===== config.mk =====
export PLATFORM = ihp-sg13g2
export DESIGN_NAME = pong_engine
export DESIGN_NICKNAME = d
export VERILOG_FILES = /design/src/rtl/pong_engine.sv
export SDC_FILE = /design/constraint.sdc
export NUM_CORES = 1
export LEC_CHECK = 0
export BUFFER_PORTS_ARGS = -buffer_cell sg13g2_buf_2
export CAP_MARGIN = 20
export CORE_UTILIZATION = 35
export CTS_CLUSTER_DIAMETER = 100
export DETAILED_ROUTE_END_ITERATION = 10
export GPL_TIMING_DRIVEN = 0
export PLACE_DENSITY = 0.55
export SLEW_MARGIN = 20
export SYNTH_ARGS = -nofsm -noshare
export SYNTH_HDL_FRONTEND = slang
export SYNTH_SLANG_ARGS = --single-unit

===== constraint.sdc =====
create_clock -name clk -period 2.1 [get_ports clk]
set_clock_uncertainty 0.05 [all_clocks]
set_input_delay 0.525 -clock clk [delete_from_list [all_inputs] [get_ports clk]]
set_output_delay 0.525 -clock clk [all_outputs]
set_load 0.005 [all_outputs]

===== src/rtl/pong_engine.sv =====
// Frame-rate pong game-state engine: paddles, ball motion, wall/paddle collisions,
// scoring and serve/point/game-over sequencing, advanced once per frame_tick.
module pong_engine #(
    parameter int H_RES        = 640,
    parameter int V_RES        = 480,
    parameter int PAD_H        = 50,
    parameter int PAD_W        = 8,
    parameter int BALL_SZ      = 8,
    parameter int P1_X         = 40,
    parameter int P2_X         = 600,
    parameter int PAD_STEP     = 4,
    parameter int BALL_SPEED   = 2,
    parameter int SCORE_W      = 4,
    parameter int WIN_SCORE    = 9,
    parameter int POINT_FRAMES = 60
) (
    input  logic               clk,
    input  logic               rst,
    input  logic               frame_tick,
    input  logic [5:0]         btn,
    output logic [9:0]         p1_y,
    output logic [9:0]         p2_y,
    output logic [9:0]         ball_x,
    output logic [9:0]         ball_y,
    output logic [SCORE_W-1:0] score1,
    output logic [SCORE_W-1:0] score2,
    output logic [1:0]         state,
    output logic               winner,
    output logic               update_done
);
    localparam logic [1:0] S_SERVE = 2'd0;
    localparam logic [1:0] S_PLAY  = 2'd1;
    localparam logic [1:0] S_POINT = 2'd2;
    localparam logic [1:0] S_OVER  = 2'd3;

    localparam int CNT_W = (POINT_FRAMES > 1) ? $clog2(POINT_FRAMES) : 1;

    localparam logic [9:0]         PAD_HOME  = 10'((V_RES - PAD_H) / 2);
    localparam logic [9:0]         BALL_X0   = 10'((H_RES - BALL_SZ) / 2);
    localparam logic [9:0]         BALL_Y0   = 10'((V_RES - BALL_SZ) / 2);
    localparam logic [9:0]         P1_STOP   = 10'(P1_X + PAD_W);
    localparam logic [9:0]         P2_STOP   = 10'(P2_X - BALL_SZ);
    localparam logic [CNT_W-1:0]   CNT_LAST  = CNT_W'(POINT_FRAMES - 1);
    localparam logic [SCORE_W-1:0] WIN       = SCORE_W'(WIN_SCORE);
    localparam logic [SCORE_W-1:0] SCORE_MAX = '1;

    // Signed 12-bit working values so a move past an edge goes negative rather than wrapping.
    localparam logic signed [11:0] ZERO    = 12'sd0;
    localparam logic signed [11:0] S_STEP  = 12'(PAD_STEP);
    localparam logic signed [11:0] S_SPD   = 12'(BALL_SPEED);
    localparam logic signed [11:0] S_BSZ   = 12'(BALL_SZ);
    localparam logic signed [11:0] S_PADH  = 12'(PAD_H);
    localparam logic signed [11:0] PAD_MAX = 12'(V_RES - PAD_H);
    localparam logic signed [11:0] S_P1X   = 12'(P1_X);
    localparam logic signed [11:0] S_P1R   = 12'(P1_X + PAD_W);
    localparam logic signed [11:0] S_P2X   = 12'(P2_X);
    localparam logic signed [11:0] S_P2R   = 12'(P2_X + PAD_W);
    localparam logic signed [11:0] S_XMAX  = 12'(H_RES - BALL_SZ);
    localparam logic signed [11:0] S_YMAX  = 12'(V_RES - BALL_SZ);

    logic             dx;      // 1 = moving right
    logic             dy;      // 1 = moving down
    logic             server;  // 0 = P1 serves
    logic [CNT_W-1:0] cnt;

    logic [9:0]         nxt_p1, nxt_p2, nxt_ball_x, nxt_ball_y;
    logic [SCORE_W-1:0] nxt_score1, nxt_score2;
    logic [1:0]         nxt_state;
    logic               nxt_winner, nxt_dx, nxt_dy, nxt_server;
    logic [CNT_W-1:0]   nxt_cnt;

    logic signed [11:0] bx, by, py1, py2, step_x, step_y, wall_y;
    logic               wall_dy, hit1, hit2;

    function automatic logic [9:0] move_pad(input logic [9:0] y, input logic up, input logic dn);
        logic signed [11:0] t;
        t = $signed({2'b00, y});
        if (up && !dn) t = t - S_STEP;
        else if (dn && !up) t = t + S_STEP;
        if (t < ZERO) t = ZERO;
        else if (t > PAD_MAX) t = PAD_MAX;
        return t[9:0];
    endfunction

    function automatic logic [SCORE_W-1:0] bump(input logic [SCORE_W-1:0] s);
        return (s == SCORE_MAX) ? s : s + SCORE_W'(1);
    endfunction

    // Candidate ball move and collision tests, all against pre-update paddle positions.
    always_comb begin
        bx      = $signed({2'b00, ball_x});
        by      = $signed({2'b00, ball_y});
        py1     = $signed({2'b00, p1_y});
        py2     = $signed({2'b00, p2_y});
        step_x  = dx ? bx + S_SPD : bx - S_SPD;
        step_y  = dy ? by + S_SPD : by - S_SPD;
        wall_y  = step_y;
        wall_dy = dy;
        if (step_y <= ZERO) begin
            wall_y  = ZERO;
            wall_dy = 1'b1;
        end else if (step_y >= S_YMAX) begin
            wall_y  = S_YMAX;
            wall_dy = 1'b0;
        end
        hit1 = !dx && (step_x <= S_P1R) && (step_x + S_BSZ > S_P1X)
               && (by + S_BSZ > py1) && (by < py1 + S_PADH);
        hit2 = dx && (step_x + S_BSZ >= S_P2X) && (step_x < S_P2R)
               && (by + S_BSZ > py2) && (by < py2 + S_PADH);
    end

    always_comb begin
        nxt_p1     = p1_y;
        nxt_p2     = p2_y;
        nxt_ball_x = ball_x;
        nxt_ball_y = ball_y;
        nxt_score1 = score1;
        nxt_score2 = score2;
        nxt_state  = state;
        nxt_winner = winner;
        nxt_dx     = dx;
        nxt_dy     = dy;
        nxt_server = server;
        nxt_cnt    = cnt;
        if (state != S_OVER) begin
            nxt_p1 = move_pad(p1_y, btn[0], btn[1]);
            nxt_p2 = move_pad(p2_y, btn[3], btn[4]);
        end
        case (state)
            S_SERVE: begin
                nxt_ball_x = BALL_X0;
                nxt_ball_y = BALL_Y0;
                if (server ? btn[5] : btn[2]) begin
                    nxt_state = S_PLAY;
                    nxt_dx    = ~server;
                end
            end
            S_PLAY: begin
                nxt_dy     = wall_dy;
                nxt_ball_y = wall_y[9:0];
                if (hit1) begin
                    nxt_ball_x = P1_STOP;
                    nxt_dx     = 1'b1;
                end else if (hit2) begin
                    nxt_ball_x = P2_STOP;
                    nxt_dx     = 1'b0;
                end else if (step_x <= ZERO || step_x >= S_XMAX) begin
                    if (step_x <= ZERO) begin
                        nxt_score2 = bump(score2);
                        nxt_server = 1'b0;
                    end else begin
                        nxt_score1 = bump(score1);
                        nxt_server = 1'b1;
                    end
                    nxt_ball_x = BALL_X0;
                    nxt_ball_y = BALL_Y0;
                    nxt_cnt    = '0;
                    nxt_state  = S_POINT;
                end else begin
                    nxt_ball_x = step_x[9:0];
                end
            end
            S_POINT: begin
                // The loser serves next, so the scorer is the non-server.
                if (cnt == CNT_LAST) begin
                    if (score1 == WIN || score2 == WIN) begin
                        nxt_state  = S_OVER;
                        nxt_winner = ~server;
                    end else begin
                        nxt_state = S_SERVE;
                    end
                end else begin
                    nxt_cnt = cnt + CNT_W'(1);
                end
            end
            default: begin
                if (btn[2] | btn[5]) begin
                    nxt_score1 = '0;
                    nxt_score2 = '0;
                    nxt_p1     = PAD_HOME;
                    nxt_p2     = PAD_HOME;
                    nxt_ball_x = BALL_X0;
                    nxt_ball_y = BALL_Y0;
                    nxt_server = 1'b0;
                    nxt_state  = S_SERVE;
                end
            end
        endcase
    end

    // frame_tick is a one-cycle strobe with no back-pressure: every high cycle is one full
    // update, and update_done echoes it one cycle later.
    always_ff @(posedge clk) begin
        if (rst) begin
            p1_y        <= PAD_HOME;
            p2_y        <= PAD_HOME;
            ball_x      <= BALL_X0;
            ball_y      <= BALL_Y0;
            score1      <= '0;
            score2      <= '0;
            state       <= S_SERVE;
            winner      <= 1'b0;
            dx          <= 1'b1;
            dy          <= 1'b1;
            server      <= 1'b0;
            cnt         <= '0;
            update_done <= 1'b0;
        end else begin
            update_done <= frame_tick;
            if (frame_tick) begin
                p1_y   <= nxt_p1;
                p2_y   <= nxt_p2;
                ball_x <= nxt_ball_x;
                ball_y <= nxt_ball_y;
                score1 <= nxt_score1;
                score2 <= nxt_score2;
                state  <= nxt_state;
                winner <= nxt_winner;
                dx     <= nxt_dx;
                dy     <= nxt_dy;
                server <= nxt_server;
                cnt    <= nxt_cnt;
            end
        end
    end
endmodule

Word-level counts from Yosys, hierarchy flattened
Cells that the tools add are included.
- register bits: 61
- input bits: 9
- $add $sub $neg: 15
- $lt $le $gt $ge: 16
- equal/unequal tests: 19
- multiplexer cells: 69
- bitwise operators: 4
- reductions and logical operators: 37
- operators by type and width (operator ; number):
    $mux W10 ; 20
    $mux W12 ; 6
    $pmux W10 S3 ; 2
    $mux W4 ; 11
    $ge A12 B11 Y1 const B ; 2
    $gt A12 B10 Y1 const B ; 2
    $le A12 B1 Y1 const B ; 2
    $lt A12 B1 Y1 const B ; 2
    $mux W6 ; 4
    $add A10 B2 Y11 const B ; 2
    $add A10 B3 Y11 const B ; 2
    $add A10 B6 Y11 const B ; 2
    $lt A10 B11 Y1 ; 2
    $mux W11 ; 2
    $ne A2 B2 Y1 const B ; 11
    $sub A10 B2 Y11 const B ; 2
    $sub A10 B3 Y11 const B ; 2
    $eq A4 B4 Y1 const B ; 4
    $pmux W4 S2 ; 2
    $reduce_and A8 Y1 ; 2
    $mux W2 ; 7
    $add A12 B5 Y12 const B ; 1
    $ge A12 B10 Y1 const B ; 1
    $gt A12 B11 Y1 ; 1
    30 further kinds ; 66

Logic depth before layout (Yosys ltp)
Gate-level depths: netlist (run 1).
- word-level depth: 11
- gate-level depth with buffers: 13
- depth with buffers taken out: 9

Worst setup path after synthesis (run 1)
OpenSTA, ideal clock, no wires.
- kind: flip-flop to flip-flop
- start point: register ball_x[1]
- end point: register cnt[5]
- library setup time: 0.126 ns
- arrival: 1.697 ns
- data required time: 1.924 ns
- path slack: 0.227 ns
- cell stages (with the launch flop): 12
- cells stage by stage: dfrbpq_1 buf_16 nor4_2 mux2_2 xor2_1 nand3_1 a21o_2 a221oi_1 and2_1 buf_8 nand4_1 a21oi_1
- longest elaborated chain between the ends: 10
- RTL lines (item ; RTL line ; text):
    start, declared ; 23 ; output logic [9:0] ball_x,
    start signal, assigned ; 213 ; ball_x <= nxt_ball_x;
    $sub A10 B2 Y11 / $add A10 B2 Y11 (equally long branches) ; 95 ; step_x = dx ? bx + S_SPD : bx - S_SPD;
    $mux W12 * ; 95 ;
    $add A12 B5 Y12 ; 106, 108 ;
    $ge A12 B11 Y1 ; 108 ; hit2 = dx && (step_x + S_BSZ >= S_P2X) && (step_x < S_P2R)
    $logic_and A1 B1 Y1 (2 in series) ; 108 ;
    $logic_and A1 B1 Y1 (2 in series) ; 109 ; && (by + S_BSZ > py2) && (by < py2 + S_PADH);
    $ne A2 B2 Y1 (no source line) ; n/a ;
    $reduce_and A6 Y1 (no source line) * ; n/a ;
    end signal, assigned ; 222 ; cnt <= nxt_cnt;
    end, declared ; 64 ; logic [CNT_W-1:0] cnt;
Every way passes the cells marked *; elsewhere a longest branch is shown, timed or not.
A chain may end at the register's enable or synchronous reset.

Final worst setup path (run 1)
- start point: register p2_y[3]
- end point: register dx
- longest elaborated chain between the ends: 5
- RTL lines (item ; RTL line ; text):
    start, declared ; 22 ; output logic [9:0] p2_y,
    start signal, assigned ; 212 ; p2_y <= nxt_p2;
    $add A10 B6 Y11 / $gt A11 B10 Y1 (equally long branches) ; 109 ;
    $lt A10 B11 Y1 / $logic_and A1 B1 Y1 (equally long branches) ; 109 ;
    $logic_and A1 B1 Y1 * ; 109 ;
    $ne A3 B3 Y1 (no source line) * ; n/a ;
    $reduce_and A4 Y1 (no source line) * ; n/a ;
    end signal, assigned ; 219 ; dx <= nxt_dx;
    end, declared ; 61 ; logic dx;
Marks and branches as above.

==> flow_metrics.py, run 1 <==
metrics = {
    "global_routing": {
        "grt_pass1_vias": 6736,
        "grt_max_degree": 17,
        "grt_usage_pct": 8.80,
        "antenna_found_initial": 0,
        "grt_pass1_wl_um": 45000,
        "grt_overflow": 0,
    },
    "clock_network": {
        "cts_buffers": 17,
        "clock_tree.root_cell": "buf_8",
        "cts.sinks": 59,
        "clk_path_buf_depth": 2,
        "tritoncts": "done",
        "hold_buffers": 0,
        "clk_latency_ns": 0.31,
        "ctsHtreeMaxLevel": 4,
        "path_clk_slew_ns": 0.03,
    },
    "sta": {
        "fin_crit_sh_pct": 96.4,
        "hold_slack_ns": 0.263,
        "period_minus_slack_ns": 2.02,
        "report.final.hold_viol_count": 0,
        "drv_fanout": 1,
        "finalSetupViolCount": 0,
        "setup_ws_ns": 0.0764,
        "worst_slew_pin_slew_ns": 0.333,
        "max-slew-margin-rel_pct": 86.7,
        "drv_slew": 0,
        "max_freq_ghz": 0.494,
    },
    "placed_design": {
        "place_inst": 1067,
        "io_buffers": 56,
        "pre_cts_ws_ns": -0.330,
        "hpwl_um": 23100,
        "gp_congestion": 0.496,
    },
    "routing": {
        "drt_pass1_iterations": 5,
        "wl_per_cell_um": 26.4,
        "metal2_length_um": 13900,
        "top_layer_used": "Metal4",
        "vias": 6948,
        "wl_metal3_um": 14300,
        "drc": 0,
        "wl_metal4_um": 1280,
        "ant_nets": 0,
        "wl_um": 29600,
        "drt_iter0_drc": 443,
        "via_per_inst": 6.20,
    },
    "finish": {
        "final_nets": 1126,
        "final_common_cell": "buf_1",
        "antenna_cells": 0,
        "fillers": 1998,
        "layout_common_cells": "buf_1 (135), o21ai_1 (98), a21oi_1 (85), buf_2 (85), nand2_1 (83)",
        "utilization_pct": 43.7,
        "area_growth_syn_to_layout_pct": 23.1,
        "drive_above_1_share_pct": 13.2,
        "layoutNonFillerInstCount": 1120,
    },
    "die": {
        "initial_core_util_pct": 35.5,
        "dieWidth_um": 211,
        "n_tap_cell": 0,
        "die_height_um": 211,
        "core_um2": 30500,
        "ios": 61,
        "die_area_um2": 44600,
        "rows": 46,
    },
    "synthesis": {
        "synth_area_um2": 10900,
        "synthCells": 894,
        "synth_ff_type": "dfrbpq_1",
        "ys_seq_elements": 59,
        "yosysWarnings": 1,
        "synth_cell_types": 44,
        "yosysSeqAreaShare_pct": 26.6,
        "syn_area_per_cell_um2": 12.1,
    },
    "worst_setup_path": {
        "max_stage_delay_ns": 0.20,
        "slowest_stage": "a221oi_1",
        "arrival_ns": 2.17,
        "cp_common_cell": "nand4_1",
        "worstPathMaxFanout": 8,
        "cp_top_family": "simple AND/OR/NAND/NOR gates",
        "worstPathRequired_ns": 2.24,
        "crit_path_start_kind": "flip-flop",
        "critPathCaptureType": "flip-flop",
        "crit_chain": "buf_1, buf_2, nand3_1, and2_1, a221oi_1, and2_1, nand4_1, nand4_1, nand4_1, buf_1, a21oi_1, mux2_1",
        "crit_buf_inv": 3,
        "path_class": "flip-flop to flip-flop",
    },
    "flow_run": {
        "cap_violations": 0,
    },
    "run_status": {
        "violations": "fanout limit",
        "status": "complete, but fails checks",
    },
    "power_and_ir_drop": {
        "vdd_drop_max_mv": 4.93,
        "power.density_nw_per_um2": 265,
        "total_power_mw": 3.53,
        "p_leak_nw": 1130,
    },
    "worst_hold_path": {
        "hold_path_class": "flip-flop to flip-flop",
    },
}
-- through the flow --
step / setup TNS (ns) / area, um2
floorplan: 0 / 11300
global placement: -0.323 / 11800
detailed placement: -3.76 / 12200
CTS: 0 / 13100
global route: -0.0282 / 13400
finish: 0 / 13400
-- worst reg2reg max path: cells and delay by family, from the launching register on --
kind            cells  stage delay (ns)
compound gates      2             0.28
simple gates        6             0.87
buf+inv             3             0.39
mux                 1             0.17
flops               1             0.18
-- worst paths after layout --
kind                                        startpoint                     end  slack, ns  cells past startpoint
worst max-delay path              p2_y[3]$_SDFFE_PP0P_         dx$_SDFFE_PP1P_       0.08                     12
worst min-delay path            score2[3]$_SDFFE_PP0P_  score2[3]$_SDFFE_PP0P_       0.26                      2
worst min register to register  score2[3]$_SDFFE_PP0P_  score2[3]$_SDFFE_PP0P_       0.26                      2
worst max register to register    p2_y[3]$_SDFFE_PP0P_         dx$_SDFFE_PP1P_       0.08                     12
-- synthesized netlist by cell type, types with 23 or more instances --
cell | number | area share (%)
a21oi_1 | 86 | 7.2
and2_1 | 23 | 1.9
buf_1 | 79 | 5.3
dfrbpq_1 | 59 | 27
inv_1 | 31 | 1.6
nand2_1 | 86 | 5.8
nand2b_1 | 39 | 3.3
nand3_1 | 42 | 3.5
nand4_1 | 25 | 2.5
nor2_1 | 78 | 5.2
nor2b_1 | 29 | 2.4
nor3_1 | 26 | 2.2
o21ai_1 | 98 | 8.2
-- layer usage --
| metal | up-vias | global-route usage [%] |
|---|---|---|
| Metal3 | 212 | 15.2 |
| Metal4 | 0 | 0.288 |
| Metal1 | 3524 | - |
| Metal5 | - | 0 |
| Metal2 | 3212 | 20.1 |
-- power by group --
group	internal, mW	total [mW]	switching, mW
clock network	1.15	1.63	0.482
logic	0.160	0.406	0.246
registers	1.49	1.50	0.0130
-- sequential cells by signal, summed over array words and instances (netlist names) --
| signal | count |
|---|---|
| p1_y | 10 |
| p2_y | 10 |
| ball_x | 9 |
| ball_y | 9 |
| cnt | 6 |
| score1 | 4 |
| score2 | 4 |
| state | 2 |
| dx | 1 |
| dy | 1 |
| server | 1 |
| update_done | 1 |
| winner | 1 |
-- cell families (layout without fill, tap and decap cells) --
kind of cell    count (synthesis)  in the layout  share of synthesized area (%)
xor+xnor                       23             23                           3.08
other cells                     2             61                          0.134
mux                            10             10                           1.87
simple gates                  423            423                           35.0
flops                          59             59                           26.6
compound gates                245            245                           22.5
buf+inv                       132            299                           10.8
-- cell type report --
type | count | area (um2) | area share, %
buffer | 91 | 889 | 6.66
clock buffer | 17 | 749 | 5.61
clock inverter | 5 | 27.2 | 0.204
inverter | 32 | 181 | 1.36
multi-input combinational | 701 | 6810 | 51.0
sequential | 59 | 2890 | 21.7
tie | 61 | 443 | 3.32
timing repair buffer | 154 | 1360 | 10.2
-- what timing repair did --
| action | CTS | global route |
|---|---|---|
| endpoints found under the setup margin | 27 | 34 |
| resized for setup | 14 | 39 |
| pin swaps | 7 | 26 |
| setup buffers | 9 | 31 |
Power figures use the tool's default switching activity.
==> run 2: changes to the inputs <==
- RECOVER_POWER: default -> 25
==> run 2 against run 1 <==
The run still ends with fanout limit unresolved. Largest cell class unchanged. Sequential power about the same. Clock power about the same. Register-to-register slack about the same. Critical path type unchanged. Wire length about the same. Final area down 0.37%.
==> flow_metrics.py, run 2 (synthesis results as in run 1) <==
metrics = {
    "run_status": {
        "status": "complete, but fails checks",
        "violations": "fanout limit",
    },
    "global_routing": {
        "antenna_found_initial": 0,
        "grt_max_degree": 17,
        "grt_pass1_wl_um": 45000,
        "grt_overflow": 0,
        "grt_pass1_vias": 6736,
        "grt_usage_pct": 8.80,
    },
    "finish": {
        "area_growth_syn_to_layout_pct": 22.6,
        "layout_common_cells": "buf_1 (162), o21ai_1 (98), a21oi_1 (85)",
        "top_regs": "p1_y x10, p2_y x10",
        "antenna_cells": 0,
        "layoutNonFillerInstCount": 1120,
        "final_nets": 1126,
        "final_common_cell": "buf_1",
        "drive_above_1_share_pct": 10.8,
        "post-route-cell-area_um2": 13300,
    },
    "worst_hold_path": {
        "hold_path_class": "flip-flop to flip-flop",
        "holdPathStages": 2,
    },
    "worst_setup_path": {
        "crit_buf_inv": 3,
        "cp.depth": 12,
        "crit_chain": "buf_1, buf_2, nand3_1, and2_1, a221oi_1, and2_1, nand4_1, nand4_1, nand4_1, buf_1, a21oi_1, mux2_1",
        "max_stage_delay_ns": 0.20,
        "reg2reg_depth": 12,
        "path_class": "flip-flop to flip-flop",
        "slowest_stage": "a221oi_1",
        "arrival_ns": 2.15,
        "worstPathMaxFanout": 8,
        "worstPathRequired_ns": 2.24,
        "cp_top_family": "simple AND/OR/NAND/NOR gates",
        "cp_common_cell": "nand4_1",
        "crit_path_start_kind": "flip-flop",
        "critPathCaptureType": "flip-flop",
    },
    "sta": {
        "tns_ns": 0,
        "finalSetupViolCount": 0,
        "report.final.hold_viol_count": 0,
        "worst_slew_pin_slew_ns": 0.344,
        "fin_crit_sh_pct": 95.6,
        "max-slew-margin-rel_pct": 86.3,
        "period_minus_slack_ns": 2.01,
        "max_freq_ghz": 0.498,
        "drv_slew": 0,
        "drv_fanout": 1,
    },
    "clock_network": {
        "cts.sinks": 59,
        "clk_latency_ns": 0.31,
        "path_clk_slew_ns": 0.03,
        "clk_path_buf_depth": 2,
        "cts_buffers": 17,
        "hold_buffers": 0,
        "clock_tree.root_cell": "buf_8",
        "tritoncts": "done",
        "ctsHtreeMaxLevel": 4,
    },
    "die": {
        "core_um2": 30500,
        "initial_core_util_pct": 35.5,
        "die_height_um": 211,
        "ios": 61,
        "dieWidth_um": 211,
        "die_area_um2": 44600,
        "rows": 46,
        "n_tap_cell": 0,
    },
    "routing": {
        "drc": 0,
        "drt_pass1_iterations": 5,
        "vias": 6942,
        "wl_per_cell_um": 26.4,
        "drt_iter0_drc": 402,
        "wl_um": 29500,
        "ant_nets": 0,
        "via_per_inst": 6.20,
    },
    "flow_run": {
        "cap_violations": 0,
    },
    "power_and_ir_drop": {
        "p_leak_nw": 1130,
        "power.density_nw_per_um2": 265,
        "vdd_drop_max_mv": 4.94,
    },
    "placed_design": {
        "post_dp_cell_area_um2": 12200,
        "io_buffers": 56,
        "hpwl_um": 23100,
        "place_inst": 1067,
        "gp_congestion": 0.496,
    },
}
## run 2: area by class of cell
| class | count | area [um2] |
|---|---|---|
| inverters | 32 | 181 |
| tie cells | 61 | 443 |
| repair buffers | 154 | 1310 |
| clock inverters | 5 | 27.2 |
| flip-flops and latches | 59 | 2890 |
| fillers | 2006 | 17200 |
| multi-input cells | 701 | 6810 |
| clock buffers | 17 | 749 |
| plain buffers | 91 | 889 |
## run 2: power breakdown
group          internal, mW  total, mW  switching [mW]
clock                  1.15       1.63           0.482
sequential             1.49       1.50          0.0128
combinational         0.158      0.404           0.246
## run 2: what timing repair did
| action | 4_1_cts | 5_1_grt |
|---|---|---|
| pin swaps | 7 | 26 |
| setup buffers | 9 | 31 |
| setup endpoints to repair | 27 | 34 |
| hold endpoints to repair | 0 | 0 |
| gates resized for setup | 14 | 39 |
## run 2: worst reg2reg max path: stages, from the launching register on
cell and delay [ns]:
dfrbpq_1 0.18, buf_1 0.12, buf_2 0.17, nand3_1 0.16
and2_1 0.14, a221oi_1 0.20, and2_1 0.14, nand4_1 0.14
nand4_1 0.11, nand4_1 0.14, buf_1 0.10, a21oi_1 0.08
mux2_1 0.17
## run 2: path summary, 6_finish.rpt
path / start / to / slack (ns)
worst min-delay path: score2[3]$_SDFFE_PP0P_ / score2[3]$_SDFFE_PP0P_ / 0.26
worst min register to register: score2[3]$_SDFFE_PP0P_ / score2[3]$_SDFFE_PP0P_ / 0.26
worst max register to register: p2_y[3]$_SDFFE_PP0P_ / dx$_SDFFE_PP1P_ / 0.09
worst max-delay path: p2_y[3]$_SDFFE_PP0P_ / dx$_SDFFE_PP1P_ / 0.09
## run 2: through the flow
stage | setup slack, ns | hold WS (ns) | power (mW) | utilization (%)
CTS | 0.00326 | 0.259 | 3.56 | 42.9
floorplan | 0.227 | 0.237 | 1.77 | -
global route | -0.0194 | 0.287 | 3.66 | 43.6
detailed placement | -0.330 | 0.250 | 1.90 | 40.0
global placement | -0.108 | 0.257 | 1.88 | 38.6
finish | 0.0914 | 0.263 | 3.53 | 43.6
## run 2: per-layer routing
metal	vias to the layer above	routed length, um	GRT usage [%]
Metal5	-	47	0
Metal1	3525	-	-
Metal3	209	14300	15.2
Metal4	8	1190	0.288
Metal2	3200	14000	20.1
==> run 3: changes to the inputs <==
- PLACE_DENSITY: 0.55 -> 0.5
==> run 3 against run 2 <==
The flow still finishes with violations (fanout limit). Wire length rose by 3.5%. Highest routed layer unchanged. Count of clock-buffer cells in the layout stayed put. Largest cell class unchanged. Sequential share of layout area down 0.095 points. Hold slack better by 0.0031 ns. Final area is 0.63% higher. Critical endpoint is now cnt[5]$_SDFFE_PP0P_. Critical path depth is 1 higher. Final cell count decreased by 0.36%. Combinational power is 5.0% higher. Via count fell by 1.3%.
==> flow_metrics.py, run 3 (synthesis results as in run 1) <==
metrics = {
    "run_status": {
        "status": "complete, but fails checks",
        "violations": "fanout limit",
    },
    "routing": {
        "drt_iter0_drc": 393,
        "vias": 6852,
        "drc": 0,
        "wl_per_cell_um": 27.4,
        "via_per_inst": 6.14,
        "ant_nets": 0,
        "wl_um": 30600,
        "drt_pass1_iterations": 5,
    },
    "worst_setup_path": {
        "slowest_stage": "a21o_2",
        "critPathCaptureType": "flip-flop",
        "cp_top_family": "simple AND/OR/NAND/NOR gates",
        "arrival_ns": 2.11,
        "cp_common_cell": "buf_8",
        "path_class": "flip-flop to flip-flop",
        "cp.depth": 13,
        "cp-startpoint": "ball_x[1]$_SDFFE_PP0P_",
        "worstPathRequired_ns": 2.22,
        "endpoint": "cnt[5]$_SDFFE_PP0P_",
        "crit_buf_inv": 4,
        "max_stage_delay_ns": 0.21,
        "crit_chain": "buf_16, buf_8, nor4_2, buf_2, mux2_2, xor2_1, nand3_1, a21o_2, a221oi_1, and2_1, buf_8, nand4_1, a21oi_1",
        "crit_path_start_kind": "flip-flop",
        "r2r-end": "cnt[5]$_SDFFE_PP0P_",
        "rrSetupSlack_ns": 0.11,
        "reg2reg_depth": 13,
        "worstPathMaxFanout": 8,
        "timing.rr.start": "ball_x[1]$_SDFFE_PP0P_",
    },
    "power_and_ir_drop": {
        "vdd_drop_max_mv": 8.03,
        "power.density_nw_per_um2": 266,
        "p_leak_nw": 1120,
    },
    "sta": {
        "max-slew-margin-rel_pct": 87.4,
        "report.final.hold_viol_count": 0,
        "drv_slew": 0,
        "finalSetupViolCount": 0,
        "max_freq_ghz": 0.504,
        "fin_crit_sh_pct": 94.5,
        "hold_slack_ns": 0.266,
        "period_minus_slack_ns": 1.99,
        "worst_slew_pin_slew_ns": 0.316,
        "drv_fanout": 1,
    },
    "die": {
        "rows": 46,
        "die_area_um2": 44600,
        "die_height_um": 211,
        "initial_core_util_pct": 35.5,
        "n_tap_cell": 0,
        "ios": 61,
        "core_um2": 30500,
        "dieWidth_um": 211,
    },
    "global_routing": {
        "use_metal3_pct": 16.1,
        "use_metal2_pct": 21.3,
        "grt_overflow": 0,
        "antenna_found_initial": 0,
        "grt_pass1_vias": 6957,
        "grt_pass1_wl_um": 47000,
        "grt_usage_pct": 9.25,
        "grt_busiest_layer": "Metal2",
        "grt_max_degree": 17,
        "grt_use_metal4_pct": 0.0894,
    },
    "placed_design": {
        "gp_congestion": 0.506,
        "hpwl_um": 23900,
        "io_buffers": 56,
        "place_inst": 1067,
        "post_dp_cell_area_um2": 12200,
    },
    "finish": {
        "drive_above_1_share_pct": 11.9,
        "area_growth_syn_to_layout_pct": 23.4,
        "layoutNonFillerInstCount": 1116,
        "antenna_cells": 0,
        "post-route-cell-area_um2": 13400,
        "final_common_cell": "buf_1",
        "final_nets": 1122,
        "fillers": 2013,
        "layout_common_cells": "buf_1 (152), o21ai_1 (98), a21oi_1 (84)",
        "top_regs": "p1_y x10, p2_y x10",
    },
    "clock_network": {
        "cts.sinks": 59,
        "tritoncts": "done",
        "clock_tree.root_cell": "buf_8",
        "clk_latency_ns": 0.30,
        "clk_path_buf_depth": 2,
        "ctsHtreeMaxLevel": 4,
        "path_clk_slew_ns": 0.03,
        "cts_buffers": 17,
    },
    "flow_run": {
        "cap_violations": 0,
    },
    "worst_hold_path": {
        "hold_path_class": "flip-flop to flip-flop",
    },
}
[run 3: layout make-up]
| class | count | area (um2) | area share (%) |
|---|---|---|---|
| inverters | 32 | 180 | 1.34 |
| multi-input cells | 701 | 6820 | 50.9 |
| clock inverters | 5 | 27.2 | 0.203 |
| clock buffers | 17 | 749 | 5.60 |
| tie cells | 61 | 443 | 3.31 |
| plain buffers | 95 | 958 | 7.16 |
| repair buffers | 146 | 1310 | 9.81 |
| flip-flops and latches | 59 | 2900 | 21.7 |
[run 3: worst min-delay path by stage]
| stage | startpoint | to | cells past startpoint |
|---|---|---|---|
| after global routing | score2[3]$_SDFFE_PP0P_ | score2[3]$_SDFFE_PP0P_ | 2 |
| after global placement | cnt[3]$_SDFFE_PP0P_ | cnt[3]$_SDFFE_PP0P_ | 2 |
| final | score2[3]$_SDFFE_PP0P_ | score2[3]$_SDFFE_PP0P_ | 2 |
| after detailed placement | score2[3]$_SDFFE_PP0P_ | score2[3]$_SDFFE_PP0P_ | 2 |
| after floorplan | score2[3]$_SDFFE_PP0P_ | score2[3]$_SDFFE_PP0P_ | 2 |
| after CTS | score2[3]$_SDFFE_PP0P_ | score2[3]$_SDFFE_PP0P_ | 2 |
[run 3: tightest hold or removal path, delay by kind of cell (launching register included)]
family           cells  cell delay (ns)
AND/OR/NAND/NOR      1             0.03
flip-flops           1             0.20
AO/OA/AOI/OAI        1             0.05
[run 3: timing repair]
| item | in CTS | in global routing |
|---|---|---|
| pin swaps | 11 | 23 |
| gates resized for setup | 19 | 51 |
| endpoints found under the setup margin | 27 | 38 |
| hold buffers | 0 | 0 |
| setup buffers | 16 | 18 |
[run 3: power breakdown]
part           total, mW  internal, mW  switching (mW)
sequential          1.50          1.49          0.0118
clock               1.64          1.15           0.494
combinational      0.424         0.169           0.254
total               3.56          2.80           0.760
[run 3: metrics by stage]
step | worst slack (ns) | total power [mW] | setup TNS [ns] | util (%)
6_report | 0.115 | 3.56 | 0 | 43.8
2_1_floorplan | 0.227 | 1.77 | 0 | -
5_1_grt | -0.0283 | 3.69 | -0.0512 | 43.8
3_3_place_gp | -0.197 | 1.89 | -0.890 | 38.6
3_5_place_dp | -0.360 | 1.91 | -4.44 | 40.0
4_1_cts | 0.00745 | 3.57 | 0 | 43.0
[run 3: metal layers]
| metal | part of all wire [%] | vias to the layer above | wire length, um |
|---|---|---|---|
| Metal1 | - | 3515 | - |
| Metal2 | 48 | 3182 | 14700 |
| Metal3 | 49 | 151 | 14800 |
| Metal4 | 3.2 | 4 | 980 |
| Metal5 | 0.075 | - | 23 |
